The PDK used here is ASAP7 with modified .lib files: the timing, capacitance and power values were changed, while the .lef, .gds and wire RC files are unchanged. All results below are for the modified .lib, and differ from what the original PDK gives.

===== src/rtl/cmul_seq.sv =====
// Sequential complex multiplier: one shared WxW multiplier and one add/sub over four steps (optional CMUL_SEQ_SAT_EN clamps outputs).
// Result valid 5 cycles after the accepting cycle, initiation interval 6; results hold while out_ready is low, inputs refused while busy.
module cmul_seq #(
    parameter int W = 4
) (
    input  logic                clk,
    input  logic                rst_n,
    input  logic                in_valid,
    output logic                in_ready,
    input  logic signed [W-1:0] a_re,
    input  logic signed [W-1:0] a_im,
    input  logic signed [W-1:0] b_re,
    input  logic signed [W-1:0] b_im,
    output logic                out_valid,
    input  logic                out_ready,
    output logic signed [2*W:0] p_re,
    output logic signed [2*W:0] p_im,
    output logic                busy
);

    typedef enum logic [2:0] {
        S_IDLE = 3'd0,
        S_M0   = 3'd1,
        S_M1   = 3'd2,
        S_M2   = 3'd3,
        S_M3   = 3'd4,
        S_DONE = 3'd5
    } state_t;

    state_t state_q;
    logic   in_ready_q;
    logic   out_valid_q;
    logic   busy_q;
    logic   accept;

    logic signed [W-1:0]   are_q, aim_q, bre_q, bim_q;
    logic signed [2*W:0]   acc_re_q, acc_im_q;
    logic signed [W-1:0]   mul_a, mul_b;
    logic signed [2*W-1:0] mul_a_x, mul_b_x, prod;
    logic signed [2*W:0]   prod_x, addend, sum_d;
    logic                  sub_sel;

    assign accept = (state_q == S_IDLE) && in_valid && in_ready_q;

    always_ff @(posedge clk or negedge rst_n) begin
        if (!rst_n) begin
            state_q     <= S_IDLE;
            in_ready_q  <= 1'b0;
            out_valid_q <= 1'b0;
            busy_q      <= 1'b0;
        end else begin
            case (state_q)
                S_IDLE: begin
                    in_ready_q <= 1'b1;
                    if (accept) begin
                        state_q    <= S_M0;
                        in_ready_q <= 1'b0;
                        busy_q     <= 1'b1;
                    end
                end
                S_M0: state_q <= S_M1;
                S_M1: state_q <= S_M2;
                S_M2: state_q <= S_M3;
                S_M3: begin
                    state_q     <= S_DONE;
                    out_valid_q <= 1'b1;
                end
                S_DONE: begin
                    if (out_ready) begin
                        state_q     <= S_IDLE;
                        out_valid_q <= 1'b0;
                        busy_q      <= 1'b0;
                        in_ready_q  <= 1'b1;
                    end
                end
                default: begin
                    state_q     <= S_IDLE;
                    in_ready_q  <= 1'b0;
                    out_valid_q <= 1'b0;
                    busy_q      <= 1'b0;
                end
            endcase
        end
    end

    // Shared multiplier operand select: re*re, im*im, re*im, im*re
    always_comb begin
        mul_a = are_q;
        mul_b = bre_q;
        case (state_q)
            S_M1: begin
                mul_a = aim_q;
                mul_b = bim_q;
            end
            S_M2: begin
                mul_a = are_q;
                mul_b = bim_q;
            end
            S_M3: begin
                mul_a = aim_q;
                mul_b = bre_q;
            end
            default: begin
                mul_a = are_q;
                mul_b = bre_q;
            end
        endcase
    end

    assign mul_a_x = {{W{mul_a[W-1]}}, mul_a};
    assign mul_b_x = {{W{mul_b[W-1]}}, mul_b};
    assign prod    = mul_a_x * mul_b_x;
    assign prod_x  = {prod[2*W-1], prod};

    // M0/M2 load a fresh product (0 + p); M1 subtracts, M3 adds
    always_comb begin
        addend = '0;
        if (state_q == S_M1)
            addend = acc_re_q;
        else if (state_q == S_M3)
            addend = acc_im_q;
    end

    assign sub_sel = (state_q == S_M1);
    assign sum_d   = sub_sel ? (addend - prod_x) : (addend + prod_x);

    always_ff @(posedge clk or negedge rst_n) begin
        if (!rst_n) begin
            are_q    <= '0;
            aim_q    <= '0;
            bre_q    <= '0;
            bim_q    <= '0;
            acc_re_q <= '0;
            acc_im_q <= '0;
        end else begin
            if (accept) begin
                are_q <= a_re;
                aim_q <= a_im;
                bre_q <= b_re;
                bim_q <= b_im;
            end
            if (state_q == S_M0 || state_q == S_M1)
                acc_re_q <= sum_d;
            if (state_q == S_M2 || state_q == S_M3)
                acc_im_q <= sum_d;
        end
    end

`ifdef CMUL_SEQ_SAT_EN
    localparam logic signed [2*W:0] SAT_MAX = {2'b00, {(2*W-1){1'b1}}};
    localparam logic signed [2*W:0] SAT_MIN = {2'b11, {(2*W-1){1'b0}}};

    function automatic logic signed [2*W:0] sat(input logic signed [2*W:0] v);
        if (v > SAT_MAX)
            return SAT_MAX;
        else if (v < SAT_MIN)
            return SAT_MIN;
        return v;
    endfunction

    assign p_re = sat(acc_re_q);
    assign p_im = sat(acc_im_q);
`else
    assign p_re = acc_re_q;
    assign p_im = acc_im_q;
`endif

    assign in_ready  = in_ready_q;
    assign out_valid = out_valid_q;
    assign busy      = busy_q;

endmodule

===== config.mk =====
export PLATFORM = asap7
export DESIGN_NAME = cmul_seq
export DESIGN_NICKNAME = d
export VERILOG_FILES = /design/src/rtl/cmul_seq.sv
export SDC_FILE = /design/constraint.sdc
export NUM_CORES = 1
export LEC_CHECK = 0
export ABC_AREA = 1
export BUFFER_PORTS_ARGS = -buffer_cell BUFx2_ASAP7_75t_R
export CAP_MARGIN = 10
export CORE_AREA = 1 1 14.3 14.5
export CORNER = WC
export CTS_BUF_LIST = BUFx4_ASAP7_75t_R BUFx8_ASAP7_75t_R
export DETAILED_ROUTE_END_ITERATION = 12
export DIE_AREA = 0 0 15.3 15.5
export PLACE_DENSITY = 0.51
export SLEW_MARGIN = 15
export SYNTH_ARGS = -nofsm -noshare
export SYNTH_HDL_FRONTEND = slang
export SYNTH_SLANG_ARGS = --single-unit
export WC_NLDM_LIB_FILES = /design/modified/asap7sc7p5t_AO_RVT_SS_nldm_211120.lib /design/modified/asap7sc7p5t_INVBUF_RVT_SS_nldm_220122.lib /design/modified/asap7sc7p5t_OA_RVT_SS_nldm_211120.lib /design/modified/asap7sc7p5t_SIMPLE_RVT_SS_nldm_211120.lib /design/modified/asap7sc7p5t_SEQ_RVT_SS_nldm_220123.lib

===== constraint.sdc =====
# times in ps, capacitances in fF
create_clock -name clk -period 2530 [get_ports clk]
set_input_delay 126.5 -clock clk [delete_from_list [all_inputs] [get_ports clk]]
set_output_delay 126.5 -clock clk [all_outputs]
set_load 0.5 [all_outputs]

===== asap7_excerpts/config.mk =====
# Excerpt of asap7/config.mk
# The design's config.mk overrides what is set with ?=.
export DONT_USE_CELLS          = *x1p*_ASAP7* *xp*_ASAP7*
export DONT_USE_CELLS          += SDF* ICG*
export MIN_ROUTING_LAYER       ?= M2
export MIN_CLK_ROUTING_LAYER   ?= M4
export MAX_ROUTING_LAYER       ?= M7

===== asap7_excerpts/tech.lef =====
# Excerpt of asap7/lef/asap7_tech_1x_201209.lef
LAYER M1
  TYPE ROUTING ;
  DIRECTION VERTICAL ;
  PITCH 0.036 ;
  WIDTH 0.018 ;
END M1
LAYER M2
  TYPE ROUTING ;
  DIRECTION HORIZONTAL ;
  WIDTH 0.018 ;
  PITCH 0.045 0.036 ;
END M2
LAYER M3
  TYPE ROUTING ;
  DIRECTION VERTICAL ;
  PITCH 0.036 ;
  WIDTH 0.018 ;
END M3
LAYER M4
  TYPE ROUTING ;
  DIRECTION HORIZONTAL ;
  PITCH 0.048 ;
  WIDTH 0.024 ;
END M4
LAYER M5
  TYPE ROUTING ;
  DIRECTION VERTICAL ;
  PITCH 0.048 ;
  WIDTH 0.024 ;
END M5
LAYER M6
  TYPE ROUTING ;
  DIRECTION HORIZONTAL ;
  PITCH 0.064 ;
  WIDTH 0.032 ;
END M6
LAYER M7
  TYPE ROUTING ;
  DIRECTION VERTICAL ;
  PITCH 0.064 ;
  WIDTH 0.032 ;
  TYPE ROUTING ;
  DIRECTION VERTICAL ;
END M7
# Excerpt of asap7/lef/asap7sc7p5t_28_R_1x_220121a.lef
SITE asap7sc7p5t
  CLASS CORE ;
  SIZE 0.054 BY 0.270 ;
END asap7sc7p5t

===== asap7_excerpts/setRC.tcl =====
# Excerpt of asap7/setRC.tcl
# kohm/um and fF/um, for estimates until the routed wires are extracted.
set_layer_rc -layer M2 -resistance 4.62311E-02 -capacitance 1.84542E-01
set_layer_rc -layer M3 -resistance 3.63251E-02 -capacitance 1.53955E-01
set_layer_rc -layer M4 -resistance 2.03083E-02 -capacitance 1.89434E-01
set_layer_rc -layer M5 -resistance 1.93005E-02 -capacitance 1.71593E-01
set_layer_rc -layer M6 -resistance 1.18619E-02 -capacitance 1.76146E-01
set_layer_rc -layer M7 -resistance 1.25311E-02 -capacitance 1.47030E-01
set_wire_rc -signal -resistance 3.23151E-02 -capacitance 1.73323E-01
set_wire_rc -clock -resistance 5.13971E-02 -capacitance 1.44549E-01

===== asap7_excerpts/modified/cells.lib =====
/* modified .lib: these are not the original PDK's values */
/* An excerpt, not the whole library; the values are the modified ones that the flow read. It holds,
   for a selection of cell families, the type with the most instances after synthesis (run 1). It
   also covers part of the worst setup path after layout (run 1). Delay tables are given for some
   arcs of that path, cut to the rows and columns near its slews and loads. Of an arc's conditions,
   only those that set its delay on the path are kept. Further tables are examples, with their first
   few index points only. Units and nominal conditions, the same in each file, are given once.
   Everything else is left out. */
/* /design/modified/asap7sc7p5t_AO_RVT_SS_nldm_211120.lib (modified) */
library (asap7sc7p5t_AO_RVT_SS_nldm_211120) {
  delay_model : table_lookup;
  capacitive_load_unit (1,ff);
  leakage_power_unit : "1pW";
  time_unit : "1ps";
  voltage_unit : "1V";
  nom_voltage : 0.63;
  lu_table_template (delay_template_7x7_x1) {
    variable_1 : input_net_transition;
    variable_2 : total_output_net_capacitance;
  }
  power_lut_template (power_template_7x7_x1) {
    variable_1 : input_transition_time;
    variable_2 : total_output_net_capacitance;
  }
  cell (AO21x1_ASAP7_75t_R) {
    area : 0.08748;
    leakage_power () {
      value : 813.741;
    }
    pin (Y) {
      direction : output;
      function : "(A1 * A2) + (B)";
      internal_power () {
        related_pin : "B";
        when : "(!A1 * !A2)";
        rise_power (power_template_7x7_x1) {
          index_1 ("5, 10, 20");
          index_2 ("0.72, 1.44");
          values ( \
            "0.138713, 0.143264", \
            "0.134695, 0.139422", \
            "0.127308, 0.13149" \
          );
        }
      }
    }
    pin (A1) {
      direction : input;
      capacitance : 0.648278;
      rise_capacitance : 0.648278;
      fall_capacitance : 0.638896;
    }
    pin (A2) {
      direction : input;
      capacitance : 0.665598;
      rise_capacitance : 0.665298;
      fall_capacitance : 0.665598;
    }
    pin (B) {
      direction : input;
      capacitance : 0.666718;
      rise_capacitance : 0.66193;
      fall_capacitance : 0.666718;
    }
  }
  cell (AOI21x1_ASAP7_75t_R) {
    area : 0.11664;
    pin (Y) {
      direction : output;
      function : "(!A1 * !B) + (!A2 * !B)";
      timing () {
        related_pin : "A2";
        timing_sense : negative_unate;
        timing_type : combinational;
        cell_rise (delay_template_7x7_x1) {
          index_1 ("20, 40, 80");
          index_2 ("0.36, 0.72");
          values ( \
            "19.5446, 22.3983", \
            "23.7539, 27.1821", \
            "29.3717, 33.6562" \
          );
        }
      }
    }
    pin (A1) {
      direction : input;
      capacitance : 1.29711;
      rise_capacitance : 1.28622;
      fall_capacitance : 1.29711;
    }
    pin (A2) {
      direction : input;
      capacitance : 1.11554;
      rise_capacitance : 1.11554;
      fall_capacitance : 1.11271;
    }
    pin (B) {
      direction : input;
      capacitance : 1.3436;
      rise_capacitance : 1.3436;
      fall_capacitance : 1.34094;
    }
  }
}
/* /design/modified/asap7sc7p5t_INVBUF_RVT_SS_nldm_220122.lib (modified) */
library (asap7sc7p5t_INVBUF_RVT_SS_nldm_211120) {
  lu_table_template (delay_template_7x7_x1) {
    variable_1 : input_net_transition;
    variable_2 : total_output_net_capacitance;
  }
  cell (BUFx2_ASAP7_75t_R) {
    area : 0.0729;
    leakage_power () {
      value : 1471;
    }
    pin (Y) {
      direction : output;
      function : "A";
      timing () {
        related_pin : "A";
        timing_sense : positive_unate;
        timing_type : combinational;
        cell_rise (delay_template_7x7_x1) {
          index_1 ("5, 10, 20");
          index_2 ("1.44, 2.88, 5.76");
          values ( \
            "39.0514, 47.5277, 62.9846", \
            "42.0867, 50.601, 65.8989", \
            "47.8352, 56.2726, 71.7438" \
          );
        }
      }
    }
    pin (A) {
      direction : input;
      capacitance : 0.572345;
      rise_capacitance : 0.572345;
      fall_capacitance : 0.572204;
    }
  }
  cell (INVx1_ASAP7_75t_R) {
    area : 0.04374;
    leakage_power () {
      value : 586.941;
    }
    pin (Y) {
      direction : output;
      function : "!A";
      timing () {
        related_pin : "A";
        timing_sense : negative_unate;
        timing_type : combinational;
        cell_fall (delay_template_7x7_x1) {
          index_1 ("40, 80");
          index_2 ("1.44, 2.88, 5.76");
          values ( \
            "36.0063, 48.844, 70.1849", \
            "49.35, 67.3625, 93.8563" \
          );
        }
      }
    }
    pin (A) {
      direction : input;
      capacitance : 0.555615;
      rise_capacitance : 0.555615;
      fall_capacitance : 0.554988;
    }
  }
}
/* /design/modified/asap7sc7p5t_OA_RVT_SS_nldm_211120.lib (modified) */
library (asap7sc7p5t_OA_RVT_SS_nldm_211120) {
  lu_table_template (delay_template_7x7_x1) {
    variable_1 : input_net_transition;
    variable_2 : total_output_net_capacitance;
  }
  cell (OAI21x1_ASAP7_75t_R) {
    area : 0.11664;
    leakage_power () {
      value : 1107.34;
    }
    pin (Y) {
      direction : output;
      function : "(!A1 * !A2) + (!B)";
      timing () {
        related_pin : "A1";
        timing_sense : negative_unate;
        timing_type : combinational;
        cell_rise (delay_template_7x7_x1) {
          index_1 ("80, 160");
          index_2 ("1.44, 2.88");
          values ( \
            "67.5152, 88.9936", \
            "87.4787, 115.687" \
          );
        }
      }
    }
    pin (A1) {
      direction : input;
      capacitance : 0.98711;
      rise_capacitance : 0.98711;
      fall_capacitance : 0.977741;
    }
    pin (A2) {
      direction : input;
      capacitance : 0.839392;
      rise_capacitance : 0.839392;
      fall_capacitance : 0.837599;
    }
    pin (B) {
      direction : input;
      capacitance : 1.12086;
      rise_capacitance : 1.11997;
      fall_capacitance : 1.12086;
    }
  }
}
/* /design/modified/asap7sc7p5t_SIMPLE_RVT_SS_nldm_211120.lib (modified) */
library (asap7sc7p5t_SIMPLE_RVT_SS_nldm_211120) {
  lu_table_template (delay_template_7x7_x1) {
    variable_1 : input_net_transition;
    variable_2 : total_output_net_capacitance;
  }
  power_lut_template (power_template_7x7_x1) {
    variable_1 : input_transition_time;
    variable_2 : total_output_net_capacitance;
  }
  cell (AND3x1_ASAP7_75t_R) {
    area : 0.08748;
    leakage_power () {
      value : 723.744;
    }
    pin (Y) {
      direction : output;
      function : "(A * B * C)";
    }
    pin (A) {
      direction : input;
      capacitance : 0.641942;
      rise_capacitance : 0.640044;
      fall_capacitance : 0.641942;
    }
    pin (B) {
      direction : input;
      capacitance : 0.598026;
      rise_capacitance : 0.598026;
      fall_capacitance : 0.587321;
    }
    pin (C) {
      direction : input;
      capacitance : 0.597101;
      rise_capacitance : 0.597101;
      fall_capacitance : 0.584328;
    }
  }
  cell (AND3x4_ASAP7_75t_R) {
    area : 0.20412;
    pin (Y) {
      direction : output;
      function : "(A * B * C)";
      timing () {
        related_pin : "A";
        timing_sense : positive_unate;
        timing_type : combinational;
        cell_rise (delay_template_7x7_x1) {
          index_1 ("80, 160, 320");
          index_2 ("2.88, 5.76");
          values ( \
            "103.218, 115.197", \
            "127.663, 139.882", \
            "159.393, 172.755" \
          );
        }
      }
    }
    pin (A) {
      direction : input;
      capacitance : 1.08769;
      rise_capacitance : 1.08715;
      fall_capacitance : 1.08769;
    }
    pin (B) {
      direction : input;
      capacitance : 1.03854;
      rise_capacitance : 1.03854;
      fall_capacitance : 1.00005;
    }
    pin (C) {
      direction : input;
      capacitance : 1.07582;
      rise_capacitance : 1.07582;
      fall_capacitance : 1.03492;
    }
  }
  cell (FAx1_ASAP7_75t_R) {
    area : 0.20412;
    leakage_power () {
      value : 1494.52;
    }
    pin (CON) {
      direction : output;
      function : "(!A * !B) + (!A * !CI) + (!B * !CI)";
      timing () {
        related_pin : "CI";
        timing_sense : negative_unate;
        timing_type : combinational;
        when : "(!A * B)";
        cell_rise (delay_template_7x7_x1) {
          index_1 ("40, 80");
          index_2 ("0.72, 1.44");
          values ( \
            "37.3958, 46.5897", \
            "48.0191, 58.9395" \
          );
        }
      }
    }
    pin (SN) {
      direction : output;
      function : "(A * B * !CI) + (A * !B * CI) + (!A * B * CI) + (!A * !B * !CI)";
    }
    pin (A) {
      direction : input;
      capacitance : 2.16903;
      rise_capacitance : 2.16903;
      fall_capacitance : 2.16477;
    }
    pin (B) {
      direction : input;
      capacitance : 2.3733;
      rise_capacitance : 2.37199;
      fall_capacitance : 2.3733;
    }
    pin (CI) {
      direction : input;
      capacitance : 1.80097;
      rise_capacitance : 1.79503;
      fall_capacitance : 1.80097;
    }
  }
  cell (NAND2x1_ASAP7_75t_R) {
    area : 0.08748;
    leakage_power () {
      value : 713.93;
    }
    pin (Y) {
      direction : output;
      function : "(!A) + (!B)";
    }
    pin (A) {
      direction : input;
      capacitance : 1.11913;
      rise_capacitance : 1.11913;
      fall_capacitance : 1.07983;
    }
    pin (B) {
      direction : input;
      capacitance : 1.11858;
      rise_capacitance : 1.11847;
      fall_capacitance : 1.11858;
    }
  }
  cell (NAND3x2_ASAP7_75t_R) {
    area : 0.2916;
    pin (Y) {
      direction : output;
      function : "(!A) + (!B) + (!C)";
      timing () {
        related_pin : "B";
        timing_sense : negative_unate;
        timing_type : combinational;
        cell_rise (delay_template_7x7_x1) {
          index_1 ("80, 160, 320");
          index_2 ("2.88, 5.76");
          values ( \
            "60.2895, 75.1109", \
            "82.2594, 102.518", \
            "113.93, 141.028" \
          );
        }
      }
    }
    pin (A) {
      direction : input;
      capacitance : 2.98536;
      rise_capacitance : 2.98167;
      fall_capacitance : 2.98536;
    }
    pin (B) {
      direction : input;
      capacitance : 2.91522;
      rise_capacitance : 2.91522;
      fall_capacitance : 2.81;
    }
    pin (C) {
      direction : input;
      capacitance : 2.66959;
      rise_capacitance : 2.66959;
      fall_capacitance : 2.54527;
    }
  }
  cell (NOR2x1_ASAP7_75t_R) {
    area : 0.08748;
    leakage_power () {
      value : 608.639;
    }
    pin (Y) {
      direction : output;
      function : "(!A * !B)";
      timing () {
        related_pin : "A";
        timing_sense : negative_unate;
        timing_type : combinational;
        cell_rise (delay_template_7x7_x1) {
          index_1 ("5, 10");
          index_2 ("0.72, 1.44, 2.88");
          values ( \
            "19.2437, 25.6608, 38.355", \
            "21.496, 27.9607, 40.7071" \
          );
        }
      }
      internal_power () {
        related_pin : "B";
        rise_power (power_template_7x7_x1) {
          index_1 ("5, 10");
          index_2 ("0.72, 1.44, 2.88");
          values ( \
            "0.180854, 0.183486, 0.184931", \
            "0.176005, 0.179162, 0.181803" \
          );
        }
      }
    }
    pin (A) {
      direction : input;
      capacitance : 1.15645;
      rise_capacitance : 1.1231;
      fall_capacitance : 1.15645;
    }
    pin (B) {
      direction : input;
      capacitance : 1.17545;
      rise_capacitance : 1.17545;
      fall_capacitance : 1.17334;
    }
  }
  cell (OR3x1_ASAP7_75t_R) {
    area : 0.08748;
    leakage_power () {
      value : 588.853;
    }
    pin (Y) {
      direction : output;
      function : "(A) + (B) + (C)";
      timing () {
        related_pin : "A";
        timing_sense : positive_unate;
        timing_type : combinational;
        cell_rise (delay_template_7x7_x1) {
          index_1 ("5, 10");
          index_2 ("0.72, 1.44, 2.88");
          values ( \
            "26.5661, 33.2962, 46.1926", \
            "28.9745, 35.7377, 48.6948" \
          );
        }
      }
    }
    pin (A) {
      direction : input;
      capacitance : 0.587622;
      rise_capacitance : 0.587622;
      fall_capacitance : 0.58683;
    }
    pin (B) {
      direction : input;
      capacitance : 0.546666;
      rise_capacitance : 0.539611;
      fall_capacitance : 0.546666;
    }
    pin (C) {
      direction : input;
      capacitance : 0.547224;
      rise_capacitance : 0.537664;
      fall_capacitance : 0.547224;
    }
  }
  cell (TIEHIx1_ASAP7_75t_R) {
    area : 0.04374;
    leakage_power () {
      value : 0.598116;
    }
    pin (H) {
      direction : output;
      function : "1";
    }
  }
  cell (XOR2x2_ASAP7_75t_R) {
    area : 0.16038;
    leakage_power () {
      value : 2073.66;
    }
    pin (Y) {
      direction : output;
      function : "(A * !B) + (!A * B)";
      timing () {
        related_pin : "B";
        timing_sense : negative_unate;
        timing_type : combinational;
        when : "A";
        cell_rise (delay_template_7x7_x1) {
          index_1 ("20, 40, 80");
          index_2 ("1.44, 2.88");
          values ( \
            "57.555, 64.0168", \
            "64.728, 71.1719", \
            "75.425, 81.8528" \
          );
        }
      }
    }
    pin (A) {
      direction : input;
      capacitance : 1.0506;
      rise_capacitance : 0.971549;
      fall_capacitance : 1.0506;
    }
    pin (B) {
      direction : input;
      capacitance : 1.11743;
      rise_capacitance : 1.11743;
      fall_capacitance : 1.10751;
    }
  }
}
/* /design/modified/asap7sc7p5t_SEQ_RVT_SS_nldm_220123.lib (modified) */
library (asap7sc7p5t_SEQ_RVT_SS_nldm_220123) {
  lu_table_template (delay_template_7x7) {
    variable_1 : input_net_transition;
    variable_2 : total_output_net_capacitance;
  }
  power_lut_template (passive_power_template_7x1) {
    variable_1 : input_transition_time;
  }
  cell (DFFASRHQNx1_ASAP7_75t_R) {
    area : 0.37908;
    leakage_power () {
      value : 2722.99;
    }
    pin (QN) {
      direction : output;
      function : "IQN";
      timing () {
        related_pin : "CLK";
        timing_sense : non_unate;
        timing_type : rising_edge;
        cell_rise (delay_template_7x7) {
          index_1 ("40, 80");
          index_2 ("5.76, 11.52");
          values ( \
            "150.304, 194.598", \
            "162.733, 207.015" \
          );
        }
      }
    }
    pin (CLK) {
      direction : input;
      capacitance : 0.512099;
      rise_capacitance : 0.512099;
      fall_capacitance : 0.511407;
      internal_power () {
        when : "(!D * !RESETN * !SETN * !QN)";
        rise_power (passive_power_template_7x1) {
          index_1 ("5, 10");
          values ( \
            "0.254722, 0.252835" \
          );
        }
      }
    }
    pin (D) {
      direction : input;
      capacitance : 0.622817;
      rise_capacitance : 0.622817;
      fall_capacitance : 0.615598;
    }
    pin (RESETN) {
      direction : input;
      capacitance : 0.830749;
      rise_capacitance : 0.830749;
      fall_capacitance : 0.827258;
    }
    pin (SETN) {
      direction : input;
      capacitance : 1.21116;
      rise_capacitance : 1.21116;
      fall_capacitance : 1.21056;
    }
    ff (IQN,IQNN) {
      clear : "!SETN";
      clocked_on : "CLK";
      next_state : "!D";
      preset : "!RESETN";
    }
  }
}

The following results are with the modified .lib, not the original.
# Yosys cells after proc, flatten, opt, wreduce, memory -nomap -nowiden
# Cells that the tools add are included.
# word_totals
ram_bits	0
output_inout_bits	21
regBits	40
inputBits	20
rom_bits	0
wordCells	50
latch_bits	0
n_memories	0
# op_classes
add_sub_neg	2
multipliers	1
n_bitwise	2
n_lt_le_gt_ge	0
mux	15
n_div	0
n_eq_ne	7
n_shift	0
n_reduce_logical	13
# op_table
cell	count
$mux 9	3
$pmux 3 s6	1
$add 9x8->9	1
$pmux 1 s3	3
$sub 9x8->9	1
$mul 4x4->8	1
$mux 4	2
$reduce_or 4->1	2
$eq 3x2->1 const B	2
$eq 3x3->1 const B	2
$mux 3	2
$reduce_and 2->1	3
$mux 1	4
$ne 2x2->1 const B	2
$reduce_or 2->1	2
$eq 3x1->1 const B	1
$logic_not 3->1	1
$reduce_and 3->1	1
$logic_and 1x1->1	2
$logic_or 1x1->1	2
$not 1->1	2

# Logic depth before layout (Yosys ltp)
# Gate-level depths: netlist (run 1).
# logic_depth
ltp_word	6
ltp_mapped	25
depth_no_buf	24

# Worst setup path after synthesis (run 1)
# OpenSTA, ideal clock, no wires.
# synth_path
path_type	reg-to-reg
start	register state_q[2]
end	register acc_im_q[8], in the netlist p_im[8]
t_arrival_ps	1612.7
path_stages_with_launch	25
synth_period_minus_slack_ps	1658.4
t_required_ps	2484.3
slack_ps	871.6
cell_sequence	DFFASRHQNx1 > BUFx12f > INVx6 > NAND3x2 > BUFx12f > AO21x1 > AND2x2 > NOR2x1 > FAx1 > FAx1 > INVx1 > FAx1 > NAND3x2 > FAx1 > INVx1 > XOR2x2 > FAx1 > INVx1 > FAx1 > INVx1 > FAx1 > FAx1 > XNOR2x2 > XOR2x2 > AOI21x1
# synth_via
elab_chain_cells	6
word_cells_on_any_way	14
cone_classes	add/sub (2); mul (1); eq/ne (3); mux (5); reduce/logical (3)
# synth_rtl
element	line_no	source
start: declaration	30	state_t state_q;
start signal: assignment	47	state_q <= S_IDLE;
start signal: assignment	56	state_q <= S_M0;
start signal: assignment	61	S_M0: state_q <= S_M1;
$eq 3x2->1, or another cell as far along	90, 118, 124	
$reduce_or 2->1 (no source line)	-	
$mux 4	90	case (state_q)
$mul 4x4->8	112	assign prod = mul_a_x * mul_b_x;
$add 9x8->9 or $sub 9x8->9 (tied branches)	125	assign sum_d = sub_sel ? (addend - prod_x) : (addend + prod_x);
$mux 9	125	
end signal: assignment	145	acc_im_q <= sum_d;
end: declaration	37	logic signed [2*W:0] acc_re_q, acc_im_q;
# Parallel ways exist; a longest one is shown, timed or not.
# A chain may end at the register's enable or synchronous reset.

# Final worst setup path (run 1)
# Same ends and word-level chain as after synthesis.

# Use of the excerpt's cells after synthesis (run 1)
# synth_cells_by_type
lib_cell	count	total_area_um2
INVx1	50	2.187
NOR2x1	45	3.937
AO21x1	41	3.587
DFFASRHQNx1	40	15.163
XOR2x2	16	2.566
NAND2x1	16	1.400
FAx1	14	2.858
AOI21x1	12	1.400
BUFx2	9	0.656
OAI21x1	7	0.816
NAND3x2	4	1.166
AND3x1	4	0.350
OR3x1	3	0.262
AND3x4	1	0.204
TIEHIx1	1	0.044
other types (18)	47	6.503
all cells	310	43.098

# Worst setup path after layout (run 1), arc by arc
# Loads are pin plus wire capacitance. Wire resistance can move a delay away from a plain table lookup.
# layout_launch
path_type	reg-to-reg
launch_clock_arrival_ps	139.9
# layout_path_arcs
lib_cell	arc	edges	wire_delay_in_ps	input_slew_ps	load_cap_fF	cell_delay_ps
DFFASRHQNx1	CLK->QN	rise->rise	0.0	57.8	10.34	190.5
INVx6	A->Y	rise->fall	0.8	194.4	7.19	63.4
NAND3x2	A->Y	fall->rise	0.9	77.8	17.38	115.9
INVx2	A->Y	rise->fall	1.3	211.2	8.98	124.6
OAI21x1	A1->Y	fall->rise	0.4	151.9	2.37	103.2
AND3x4	A->Y	rise->rise	0.1	131.8	3.99	123.6
INVx1	A->Y	rise->fall	0.3	53.2	4.14	64.8
FAx1	A->CON	fall->rise	0.4	81.4	2.31	68.4
FAx1	CON->SN	rise->fall	0.0	105.3	0.63	33.4
INVx1	A->Y	fall->rise	0.0	51.6	1.83	49.7
FAx1	CI->SN	rise->fall	0.1	60.9	3.66	158.2
NAND3x2	B->Y	fall->rise	0.3	175.8	4.37	96.1
FAx1	CI->CON	rise->fall	0.2	104.5	1.87	59.3
FAx1	CON->SN	fall->rise	0.0	68.8	0.59	31.5
INVx1	A->Y	rise->fall	0.0	59.0	3.31	61.1
XOR2x2	B->Y	fall->rise	0.2	70.8	2.45	77.4
FAx1	B->CON	rise->fall	0.2	30.7	0.58	28.8
INVx1	A->Y	fall->rise	0.0	38.1	1.85	44.3
FAx1	CI->CON	rise->fall	0.1	55.2	0.59	33.5
INVx1	A->Y	fall->rise	0.0	37.9	1.84	44.2
FAx1	CI->CON	rise->fall	0.0	54.9	1.87	45.8
FAx1	CI->CON	fall->rise	0.1	57.0	1.15	47.9
XNOR2x2	A->Y	rise->fall	0.1	69.6	1.24	73.2
XOR2x2	B->Y	fall->fall	0.1	19.5	2.46	51.4
AOI21x1	A2->Y	fall->rise	0.2	26.0	0.70	23.7
# layout_capture
t_arrival_ps	1959.8
t_required_ps	2634.7
slack_ps	674.9

The following results are with the modified .lib, not the original.
==> results of run 1 <==
layout by cell type, fill, tap and decap left out, types with 3 or more instances in the layout:
cell	instances
OA21x2_ASAP7_75t_R	3
NAND3x1_ASAP7_75t_R	5
BUFx2_ASAP7_75t_R	43
MAJx2_ASAP7_75t_R	3
INVx2_ASAP7_75t_R	6
AOI22x1_ASAP7_75t_R	4
NAND3x2_ASAP7_75t_R	4
OR3x1_ASAP7_75t_R	3
OAI21x1_ASAP7_75t_R	7
AOI21x1_ASAP7_75t_R	12
INVx1_ASAP7_75t_R	50
NAND2x1_ASAP7_75t_R	16
DFFASRHQNx1_ASAP7_75t_R	40
FAx1_ASAP7_75t_R	14
AND3x1_ASAP7_75t_R	4
AO21x1_ASAP7_75t_R	41
NOR2x1_ASAP7_75t_R	45
XOR2x2_ASAP7_75t_R	16
XNOR2x2_ASAP7_75t_R	6
BUFx4_ASAP7_75t_R	5
TIEHIx1_ASAP7_75t_R	40
AO32x1_ASAP7_75t_R	7
logic make-up (layout without fill, tap and decap cells):
family	Yosys count	count (layout)	share of synthesized area
xor+xnor	23	23	0.0859
simple gates	83	83	0.203
flops	40	40	0.352
buf+inv	70	111	0.104
compound gates	76	76	0.179
other cells	1	40	0.00101
fa+ha+maj	17	17	0.0754
final cells by class:
| cell class | instances | area [sq um] | area share |
|---|---|---|---|
| Sequential cell | 40 | 15.2 | 0.302 |
| Clock buffer | 5 | 0.510 | 0.0102 |
| Multi-Input combinational cell | 199 | 23.4 | 0.466 |
| Tie cell | 40 | 1.75 | 0.0348 |
| Inverter | 57 | 2.76 | 0.0548 |
| Timing Repair Buffer | 47 | 3.66 | 0.0728 |
| Tap cell | 98 | 2.86 | 0.0569 |
| Clock inverter | 2 | 0.117 | 0.00232 |
stage by stage:
step                      hold WS [ps]  area (sq um)  setup WS (ps)   util  std cells
after floorplan                   94.3          44.8            872      -        349
after global placement             108          49.3            699  0.281        479
after CTS                         4.06          49.9            657  0.285        486
final                             7.39          50.2            675  0.287        488
after global routing              1.94          50.2            583  0.287        488
after detailed placement           108          49.3            665  0.281        479
sequential cells by signal, summed over array words and instances (netlist names):
signal     cells
aim_q          4
p_re           9
state_q        3
out_valid      1
p_im           9
are_q          4
bim_q          4
bre_q          4
in_ready       1
busy           1
worst max-delay path, stage by stage, from the launching register on:
cell,delay [ps]
DFFASRHQNx1_ASAP7_75t_R,190
INVx6_ASAP7_75t_R,63
NAND3x2_ASAP7_75t_R,116
INVx2_ASAP7_75t_R,125
OAI21x1_ASAP7_75t_R,103
AND3x4_ASAP7_75t_R,124
INVx1_ASAP7_75t_R,65
FAx1_ASAP7_75t_R,102
INVx1_ASAP7_75t_R,50
FAx1_ASAP7_75t_R,158
NAND3x2_ASAP7_75t_R,96
FAx1_ASAP7_75t_R,91
INVx1_ASAP7_75t_R,61
XOR2x2_ASAP7_75t_R,77
FAx1_ASAP7_75t_R,29
INVx1_ASAP7_75t_R,44
FAx1_ASAP7_75t_R,34
INVx1_ASAP7_75t_R,44
FAx1_ASAP7_75t_R,46
FAx1_ASAP7_75t_R,48
XNOR2x2_ASAP7_75t_R,73
XOR2x2_ASAP7_75t_R,51
AOI21x1_ASAP7_75t_R,24
worst paths after layout:
path                       cells past startpoint  slack (ps)       end        from
setup / recovery                              22         675   p_im[8]  state_q[2]
hold / removal                                 1           7   p_re[5]       rst_n
setup reg to reg                              22         675   p_im[8]  state_q[2]
hold reg to reg                                1         111  in_ready    in_ready
max in group asynchronous                      2        2275  bim_q[1]       rst_n
min in group clk                               2          22  bre_q[0]     b_re[0]
layer usage:
layer | track usage | part of all wire | up-vias | wire length (um)
M5 | 0.00735 | 0.018 | 0 | 13
M2 | 0.0986 | 0.45 | 1513 | 331
M1 | - | - | 1060 | -
M3 | 0.0744 | 0.45 | 100 | 334
M4 | 0.0201 | 0.085 | 19 | 63
M6 | 0 | 0 | 0 | 0
M7 | 0 | 0 | - | 0
==> impl_summary.txt, run 1 <==
----------------------------------------------------
[Status]
  Result of the run ... finished clean

[Logic synthesis]
  Most used standard cells in the synthesized netlist ... INVx1_ASAP7_75t_R, NOR2x1_ASAP7_75t_R, AO21x1_ASAP7_75t_R, DFFASRHQNx1_ASAP7_75t_R
  Synth Flop Type ... DFFASRHQNx1_ASAP7_75t_R
  Biggest area consumer among synthesized cells ... DFFASRHQNx1_ASAP7_75t_R
  Fraction of the yosys area taken by sequential cells ... 0.352
  Flip-flop and latch count after synthesis ... 40
  Library cells used by synthesis ... 33
  Most repeated cell in the gate-level netlist after synthesis ... INVx1_ASAP7_75t_R
  Area of the mapped netlist ... 43.1 sq um
  Proportion of register bits with asynchronous set or reset after synthesis ... 1.00
  Area share of the largest cell type after synthesis ... 0.352
  Yosys warnings ... 1
  Synth Area per Inst ... 0.139 sq um
  Instance count of the mapped netlist ... 310
  Largest cells by area after synthesis ... DFFASRHQNx1_ASAP7_75t_R, NOR2x1_ASAP7_75t_R, AO21x1_ASAP7_75t_R

[Layout]
  Fill cell count ... 846
  Post-layout nets ... 424
  Area growth from synthesis to final layout ... 16.6%
  Proportion of layout cells with a drive suffix above 1 ... 0.256
  Number of diodes ... 0

[STA]
  Setup repair after global routing missed its margin ... false
  Period utilization ... 0.733
  Max-slew violation count ... 0
  Worst setup skew after layout ... 9.02 ps
  Final Critical Period ... 1855 ps
  Setup total negative slack ... 0 ps
  Maximum operating frequency ... 539 MHz
  Final setup violation count ... 0
  Remaining max-slew budget at the tightest pin ... 0.255
  Pin slew with the least headroom to its limit ... 238 ps
  Fin. Hold Viols ... 0

[Critical path]
  Crit Path Category ... register to register
  Data required time at the worst endpoint ... 2635 ps
  Critical Path End Type ... register
  Arrival time of data at the critical path endpoint ... 1960 ps
  Startpoint class of the critical path ... register
  Critical-path maximum fanout ... 14

[Drt]
  Pre-Repair DR Iteration Count ... 3
  First-iteration detailed-routing DRC count ... 98
  Remaining number of nets flagged by the antenna check after routing ... 0
  Final routed DRC violation total ... 0
  Wire length per cell ... 1.52 um
  Routed via count divided by cell count ... 5.52
  Routed wire length ... 742 um
  Vias post-DR ... 2692

[Flow run]
  Max Cap Violations ... 0

[CTS]
  Largest buffer count on any clock path ... 2
  Hold-fix buffer count after cts ... 0
  # resized after CTS ... 0
  CTS H-tree lvls ... 2
  Root cell of the clock tree ... BUFx4_ASAP7_75t_R
  Worst-path clk slew ... 59 ps
  Number of setup buffers added after CTS ... 0
  CTS tree ... built
  Worst skew pair latency ... 141 ps
  Number of sinks driven by the clock tree ... 40
  Number of buffers created by CTS ... 5

[Placed design]
  Detailed Place HPWL ... 621 um
  Port buffer count ... 40
  Routability congestion estimate from global placement ... 0.556

[Die]
  Starting density of the core ... 0.246
  Horizontal extent of the die ... 15.3 um
  Die area ... 237 sq um
  Floorplan row count ... 49
  Area of the core ... 175 sq um
  Die H ... 15.5 um
  Top-Level Pins ... 41

[Global route]
  First-pass GRT wire length ... 1.26 mm
  Grt total ovfl ... 0
  Global router's overall resource usage ... 0.0407
  Via count of the first global-routing pass ... 2652
  Maximum number of pins on one net before global-route repair ... 32

[Worst hold path]
  Min-delay worst type ... input pin to asynchronous set/reset pin

----------------------------------------------------
Power of run 1 is left out: the tool's default activity adds up to more than one toggle a clock period on the data nets, which glitch-free logic cannot reach.
==> run 2, diff against run 1 <==
clock period = 1946 ps   (was 2530 ps; I/O delays follow)
The following results are with the modified .lib, not the original.
==> impl_summary.txt, run 2 (synthesized netlist as in run 1, its figures left out) <==
----------------------------------------------------
[Status]
  Result of the run ... finished clean

[Layout]
  Fill cell count ... 825
  Footprint of the flip-flops and latches ... 15.2 sq um
  Proportion of layout cells with a drive suffix above 1 ... 0.289
  Post-layout nets ... 441
  Most common cell after layout, fill and taps aside ... BUFx2_ASAP7_75t_R
  Area growth from synthesis to final layout ... 19.7%
  Most frequent cells in the layout ... BUFx2_ASAP7_75t_R, INVx1_ASAP7_75t_R, NOR2x1_ASAP7_75t_R
  Number of diodes ... 0
  Multi-input gate area in the final layout ... 23.4 sq um
  Final Core Density ... 0.295

[CTS]
  Root cell of the clock tree ... BUFx4_ASAP7_75t_R
  Worst-path clk slew ... 67 ps
  CTS H-tree lvls ... 2
  Largest buffer count on any clock path ... 2
  Worst skew pair latency ... 145 ps
  CTS tree ... built
  # resized after CTS ... 0
  Number of buffers created by CTS ... 5
  Number of sinks driven by the clock tree ... 40

[STA]
  Worst setup skew after layout ... 10.4 ps
  Final setup violation count ... 0
  Setup repair after global routing missed its margin ... false
  Final Critical Period ... 1792 ps
  Remaining max-slew budget at the tightest pin ... 0.220
  Period utilization ... 0.921
  Setup total negative slack ... 0 ps
  Maximum operating frequency ... 558 MHz
  Hold Slack ... 20.1 ps
  Max-slew violation count ... 0
  Pin slew with the least headroom to its limit ... 250 ps
  Fin. Hold Viols ... 0
  Final worst slack ... 154 ps

[Die]
  Area of the core ... 175 sq um
  Horizontal extent of the die ... 15.3 um
  Starting density of the core ... 0.246
  Floorplan row count ... 49
  Top-Level Pins ... 41
  Die H ... 15.5 um
  Die area ... 237 sq um

[Critical path]
  Critical-path maximum fanout ... 14
  Data required time at the worst endpoint ... 2055 ps
  Maximum cell stage delay along the critical path ... 212 ps
  Flop2flop setup slack ... 154 ps
  Critical Path End Type ... register
  Depth of the worst register-to-register path ... 21
  Critical Path Most Common Cell ... FAx1_ASAP7_75t_R
  Worst-path cell with the longest stage delay ... DFFASRHQNx1_ASAP7_75t_R
  Startpoint class of the critical path ... register
  Crit Path Category ... register to register
  Crit path cell chain ... NAND3x2 > AO21x1 > AND2x2 > NOR2x1 > FAx1 > FAx1 > INVx1 > FAx1 > NAND3x2 > FAx1 > INVx1 > XOR2x2 > FAx1 > INVx1 > FAx1 > INVx1 > FAx1 > FAx1 > XNOR2x2 > XOR2x2 > AOI21x1
  R2r startpoint ... state_q[0]
  Reg2Reg Capture Point ... p_im[8]
  Arrival time of data at the critical path endpoint ... 1902 ps

[Drt]
  First-iteration detailed-routing DRC count ... 60
  Routed via count divided by cell count ... 5.54
  Final routed DRC violation total ... 0
  Routed wire length ... 752 um
  Pre-Repair DR Iteration Count ... 4
  Vias post-DR ... 2804
  Wire length per cell ... 1.49 um
  Remaining number of nets flagged by the antenna check after routing ... 0

[Global route]
  Grt total ovfl ... 0
  First-pass GRT wire length ... 1.24 mm
  Maximum number of pins on one net before global-route repair ... 32
  Via count of the first global-routing pass ... 2617
  Global router's overall resource usage ... 0.0405

[Placed design]
  Port buffer count ... 40
  Routability congestion estimate from global placement ... 0.529
  Worst-case setup slack after placement ... 162 ps
  Detailed Place HPWL ... 624 um

[Worst hold path]
  Min-delay worst type ... input pin to asynchronous set/reset pin

[Flow run]
  Max Cap Violations ... 0

----------------------------------------------------
==> run 2: changes by cell type in the layout (fill, tap and decap cells not counted), sizes merged <==
cell	previous run	this run
BUF	52	69
INV	59	60
==> run 2: final cells by class <==
class | instances | area share
Timing Repair Buffer | 64 | 0.0939
Clock buffer | 5 | 0.00990
Clock inverter | 3 | 0.00509
Sequential cell | 40 | 0.294
Inverter | 57 | 0.0534
Multi-Input combinational cell | 199 | 0.454
Tap cell | 98 | 0.0554
Tie cell | 40 | 0.0339
==> run 2: what timing repair did <==
action                    4_1_cts  5_1_grt
hold endpoints to repair       40        0
setup buffers                   0        0
hold buffers                   17        0
==> run 2: how the worst max path moves through the flow <==
| stage | slack [ps] | startpoint | to |
|---|---|---|---|
| 2_1_floorplan | 288 | state_q[2] | p_im[8] |
| 3_3_place_gp | 184 | state_q[0] | p_im[8] |
| 3_5_place_dp | 162 | state_q[0] | p_im[8] |
| 4_1_cts | 148 | state_q[0] | p_im[8] |
| 5_1_grt | 78 | state_q[0] | p_im[8] |
| 6_report | 154 | state_q[0] | p_im[8] |
==> run 2: critical path, delay by kind of cell (launching register included) <==
family / cells / cell delay [ps]
AOI/OAI and AO/OA: 2 / 104
xor gates and xnor gates: 3 / 203
adders and majority gates: 8 / 635
buffers and inverters: 4 / 201
DFF: 1 / 212
and+or+nand+nor: 4 / 397
==> run 2: stage by stage <==
step	cells	area, sq um
floorplan	349	44.8
global placement	479	49.3
detailed placement	479	49.3
CTS	504	51.3
global route	506	51.6
finish	506	51.6
==> run 2: layer usage <==
metal / share of wire / track usage / vias up / routed length [um]
M7: 0 / 0 / - / 0
M6: 0 / 0 / 0 / 0
M5: 0.019 / 0.00889 / 0 / 14
M4: 0.090 / 0.0186 / 18 / 68
M3: 0.46 / 0.0731 / 117 / 346
M2: 0.43 / 0.0989 / 1574 / 323
M1: - / - / 1095 / -
Power of run 2 is left out for the same reason.
==> run 3, diff against run 2 <==
ABC_AREA = default   (was 1)
CORE_AREA = 1.5 1.5 14.8 15   (was 1 1 14.3 14.5)
CTS_CLUSTER_SIZE = 14   (was default)
DIE_AREA = 0 0 16.3 16.5   (was 0 0 15.3 15.5)
PLACE_DENSITY = 0.52   (was 0.51)
The following results are with the modified .lib, not the original.
==> impl_summary.txt, run 3 <==
----------------------------------------------------
[Placed design]
  Routability congestion estimate from global placement ... 0.564
  Detailed Place HPWL ... 707 um
  Port buffer count ... 40

[Layout]
  Most common cell after layout, fill and taps aside ... BUFx2_ASAP7_75t_R
  Post-layout nets ... 458
  Number of diodes ... 0
  Proportion of layout cells with a drive suffix above 1 ... 0.358
  Most frequent cells in the layout ... BUFx2_ASAP7_75t_R, INVx1_ASAP7_75t_R, DFFASRHQNx1_ASAP7_75t_R, TIEHIx1_ASAP7_75t_R, AO21x1_ASAP7_75t_R
  Area growth from synthesis to final layout ... 20.7%

[Logic synthesis]
  Biggest area consumer among synthesized cells ... DFFASRHQNx1_ASAP7_75t_R
  Instance count of the mapped netlist ... 324
  Library cells used by synthesis ... 36
  Largest cells by area after synthesis ... DFFASRHQNx1_ASAP7_75t_R, XNOR2x2_ASAP7_75t_R, FAx1_ASAP7_75t_R
  Synth Flop Type ... DFFASRHQNx1_ASAP7_75t_R
  Fraction of the yosys area taken by sequential cells ... 0.348
  Most used standard cells in the synthesized netlist ... INVx1_ASAP7_75t_R, DFFASRHQNx1_ASAP7_75t_R, AO21x1_ASAP7_75t_R, NAND2x1_ASAP7_75t_R
  Area share of the largest cell type after synthesis ... 0.348
  Most repeated cell in the gate-level netlist after synthesis ... INVx1_ASAP7_75t_R
  Synth Area per Inst ... 0.134 sq um
  Area of the mapped netlist ... 43.5 sq um
  Proportion of register bits with asynchronous set or reset after synthesis ... 1.00
  Yosys warnings ... 1
  Flip-flop and latch count after synthesis ... 40

[Critical path]
  Critical-path maximum fanout ... 8
  Total number of cells along the worst setup path ... 22
  Kind of cell adding the most delay to the critical path ... adder cells
  Crit path cell chain ... BUFx2 > OR3x1 > AND2x2 > AND2x2 > FAx1 > FAx1 > INVx1 > FAx1 > NAND2x1 > FAx1 > INVx1 > AND3x1 > OA21x2 > XNOR2x2 > FAx1 > INVx1 > FAx1 > FAx1 > XNOR2x2 > AND2x2 > OA211x2 > AOI221x1
  CP Launch Point ... state_q[1]
  Timing endpoint of the critical path ... p_re[8]
  Data required time at the worst endpoint ... 2053 ps
  Arrival time of data at the critical path endpoint ... 1967 ps
  Crit Path Category ... register to register
  Startpoint class of the critical path ... register
  Buf+Inv Stages, Crit Path ... 4
  Depth of the worst register-to-register path ... 22
  Worst-path cell with the longest stage delay ... DFFASRHQNx1_ASAP7_75t_R
  Critical Path End Type ... register
  Flop2flop setup slack ... 86 ps
  Maximum cell stage delay along the critical path ... 164 ps
  Reg2Reg Capture Point ... p_re[8]
  R2r startpoint ... state_q[1]
  Critical Path Most Common Cell ... FAx1_ASAP7_75t_R

[Drt]
  Routed via count divided by cell count ... 5.83
  DRT M2 WL ... 383 um
  DR WL M4 ... 56 um
  Pre-Repair DR Iteration Count ... 3
  Remaining number of nets flagged by the antenna check after routing ... 0
  Vias post-DR ... 3042
  First-iteration detailed-routing DRC count ... 116
  Wire length on M3 ... 409 um
  Wire length per cell ... 1.66 um
  Routed wire length ... 865 um
  Final routed DRC violation total ... 0

[Global route]
  Grt total ovfl ... 0
  Global router's overall resource usage ... 0.0413
  Via count of the first global-routing pass ... 2911
  Maximum number of pins on one net before global-route repair ... 23
  First-pass GRT wire length ... 1.43 mm

[Die]
  Die H ... 16.5 um
  Area of the core ... 176 sq um
  Die area ... 269 sq um
  Floorplan row count ... 49
  Starting density of the core ... 0.248
  Top-Level Pins ... 41
  Horizontal extent of the die ... 16.3 um

[CTS]
  CTS H-tree lvls ... 2
  Root cell of the clock tree ... BUFx4_ASAP7_75t_R
  Worst-path clk slew ... 61 ps
  Worst skew pair latency ... 144 ps
  Number of buffers created by CTS ... 5
  Largest buffer count on any clock path ... 2
  Number of sinks driven by the clock tree ... 40
  CTS tree ... built

[Worst hold path]
  Min-delay worst type ... input pin to asynchronous set/reset pin

[STA]
  Remaining max-slew budget at the tightest pin ... 0.204
  Final setup violation count ... 0
  Setup repair after global routing missed its margin ... false
  Setup total negative slack ... 0 ps
  Max-slew violation count ... 0
  Maximum operating frequency ... 538 MHz
  Pin slew with the least headroom to its limit ... 255 ps
  Fin. Hold Viols ... 0
  Final Critical Period ... 1860 ps
  Worst setup skew after layout ... 8.17 ps
  Period utilization ... 0.956

[Flow run]
  Max Cap Violations ... 0

[Status]
  Result of the run ... finished clean

----------------------------------------------------
==> run 3: cell count changes after synthesis, moves of 5 or more <==
cell | previous run | this run
OAI22x1_ASAP7_75t_R | 0 | 8
OA211x2_ASAP7_75t_R | 1 | 6
XNOR2x2_ASAP7_75t_R | 6 | 19
OA21x2_ASAP7_75t_R | 3 | 21
NOR2x1_ASAP7_75t_R | 45 | 21
XOR2x2_ASAP7_75t_R | 16 | 3
AO21x1_ASAP7_75t_R | 41 | 30
AND2x2_ASAP7_75t_R | 2 | 18
OR3x1_ASAP7_75t_R | 3 | 12
NAND2x1_ASAP7_75t_R | 16 | 29
AO32x1_ASAP7_75t_R | 7 | 2
INVx1_ASAP7_75t_R | 50 | 43
AOI21x1_ASAP7_75t_R | 12 | 4
==> run 3: metal layers <==
metal	global-route usage	part of all wire	vias up
M2	0.0963	0.44	1711
M3	0.0787	0.47	114
M5	0.0106	0.018	0
M7	0	0	-
M1	-	-	1197
M4	0.0159	0.065	20
M6	0	0	0
==> run 3: worst min-delay path by stage <==
stage,to,cells after the start
4_1_cts,p_im[4],2
2_1_floorplan,aim_q[0],0
5_1_grt,p_im[4],2
3_3_place_gp,busy,1
6_report,p_im[4],2
3_5_place_dp,busy,1
==> run 3: what timing repair did <==
item / CTS / global route
setup buffers: 0 / 1
endpoints found under the setup margin: 0 / 1
hold buffers: 17 / 0
gates resized for setup: 0 / 1
endpoints found under the hold margin: 34 / 0
==> run 3: cell type report <==
type / count / area [sq um]
Clock buffer: 5 / 0.510
Multi-Input combinational cell: 223 / 25.0
Tie cell: 40 / 1.75
Sequential cell: 40 / 15.2
Clock inverter: 2 / 0.117
Timing Repair Buffer: 69 / 5.09
Inverter: 45 / 2.03
Fill cell: 793 / 123
Tap cell: 98 / 2.86
==> run 3: per-stage QoR <==
step	area, sq um	worst slack, ps	hold slack, ps	std cells	utilization
after global routing	52.5	1.51	2.43	522	0.299
final	52.5	86.0	9.76	522	0.299
after floorplan	45.2	206	65.1	363	-
after CTS	52.3	61.6	7.53	519	0.298
after global placement	50.3	98.8	119	493	0.286
after detailed placement	50.4	70.9	118	495	0.287
==> run 3: cell families after synthesis <==
group	synth area share
AOI/OAI and AO/OA	0.227
xor gates and xnor gates	0.0811
other	0.00101
buffers and inverters	0.0754
and+or+nand+nor	0.195
DFF	0.348
adders and majority gates	0.0717
Power of run 3 is left out for the same reason.
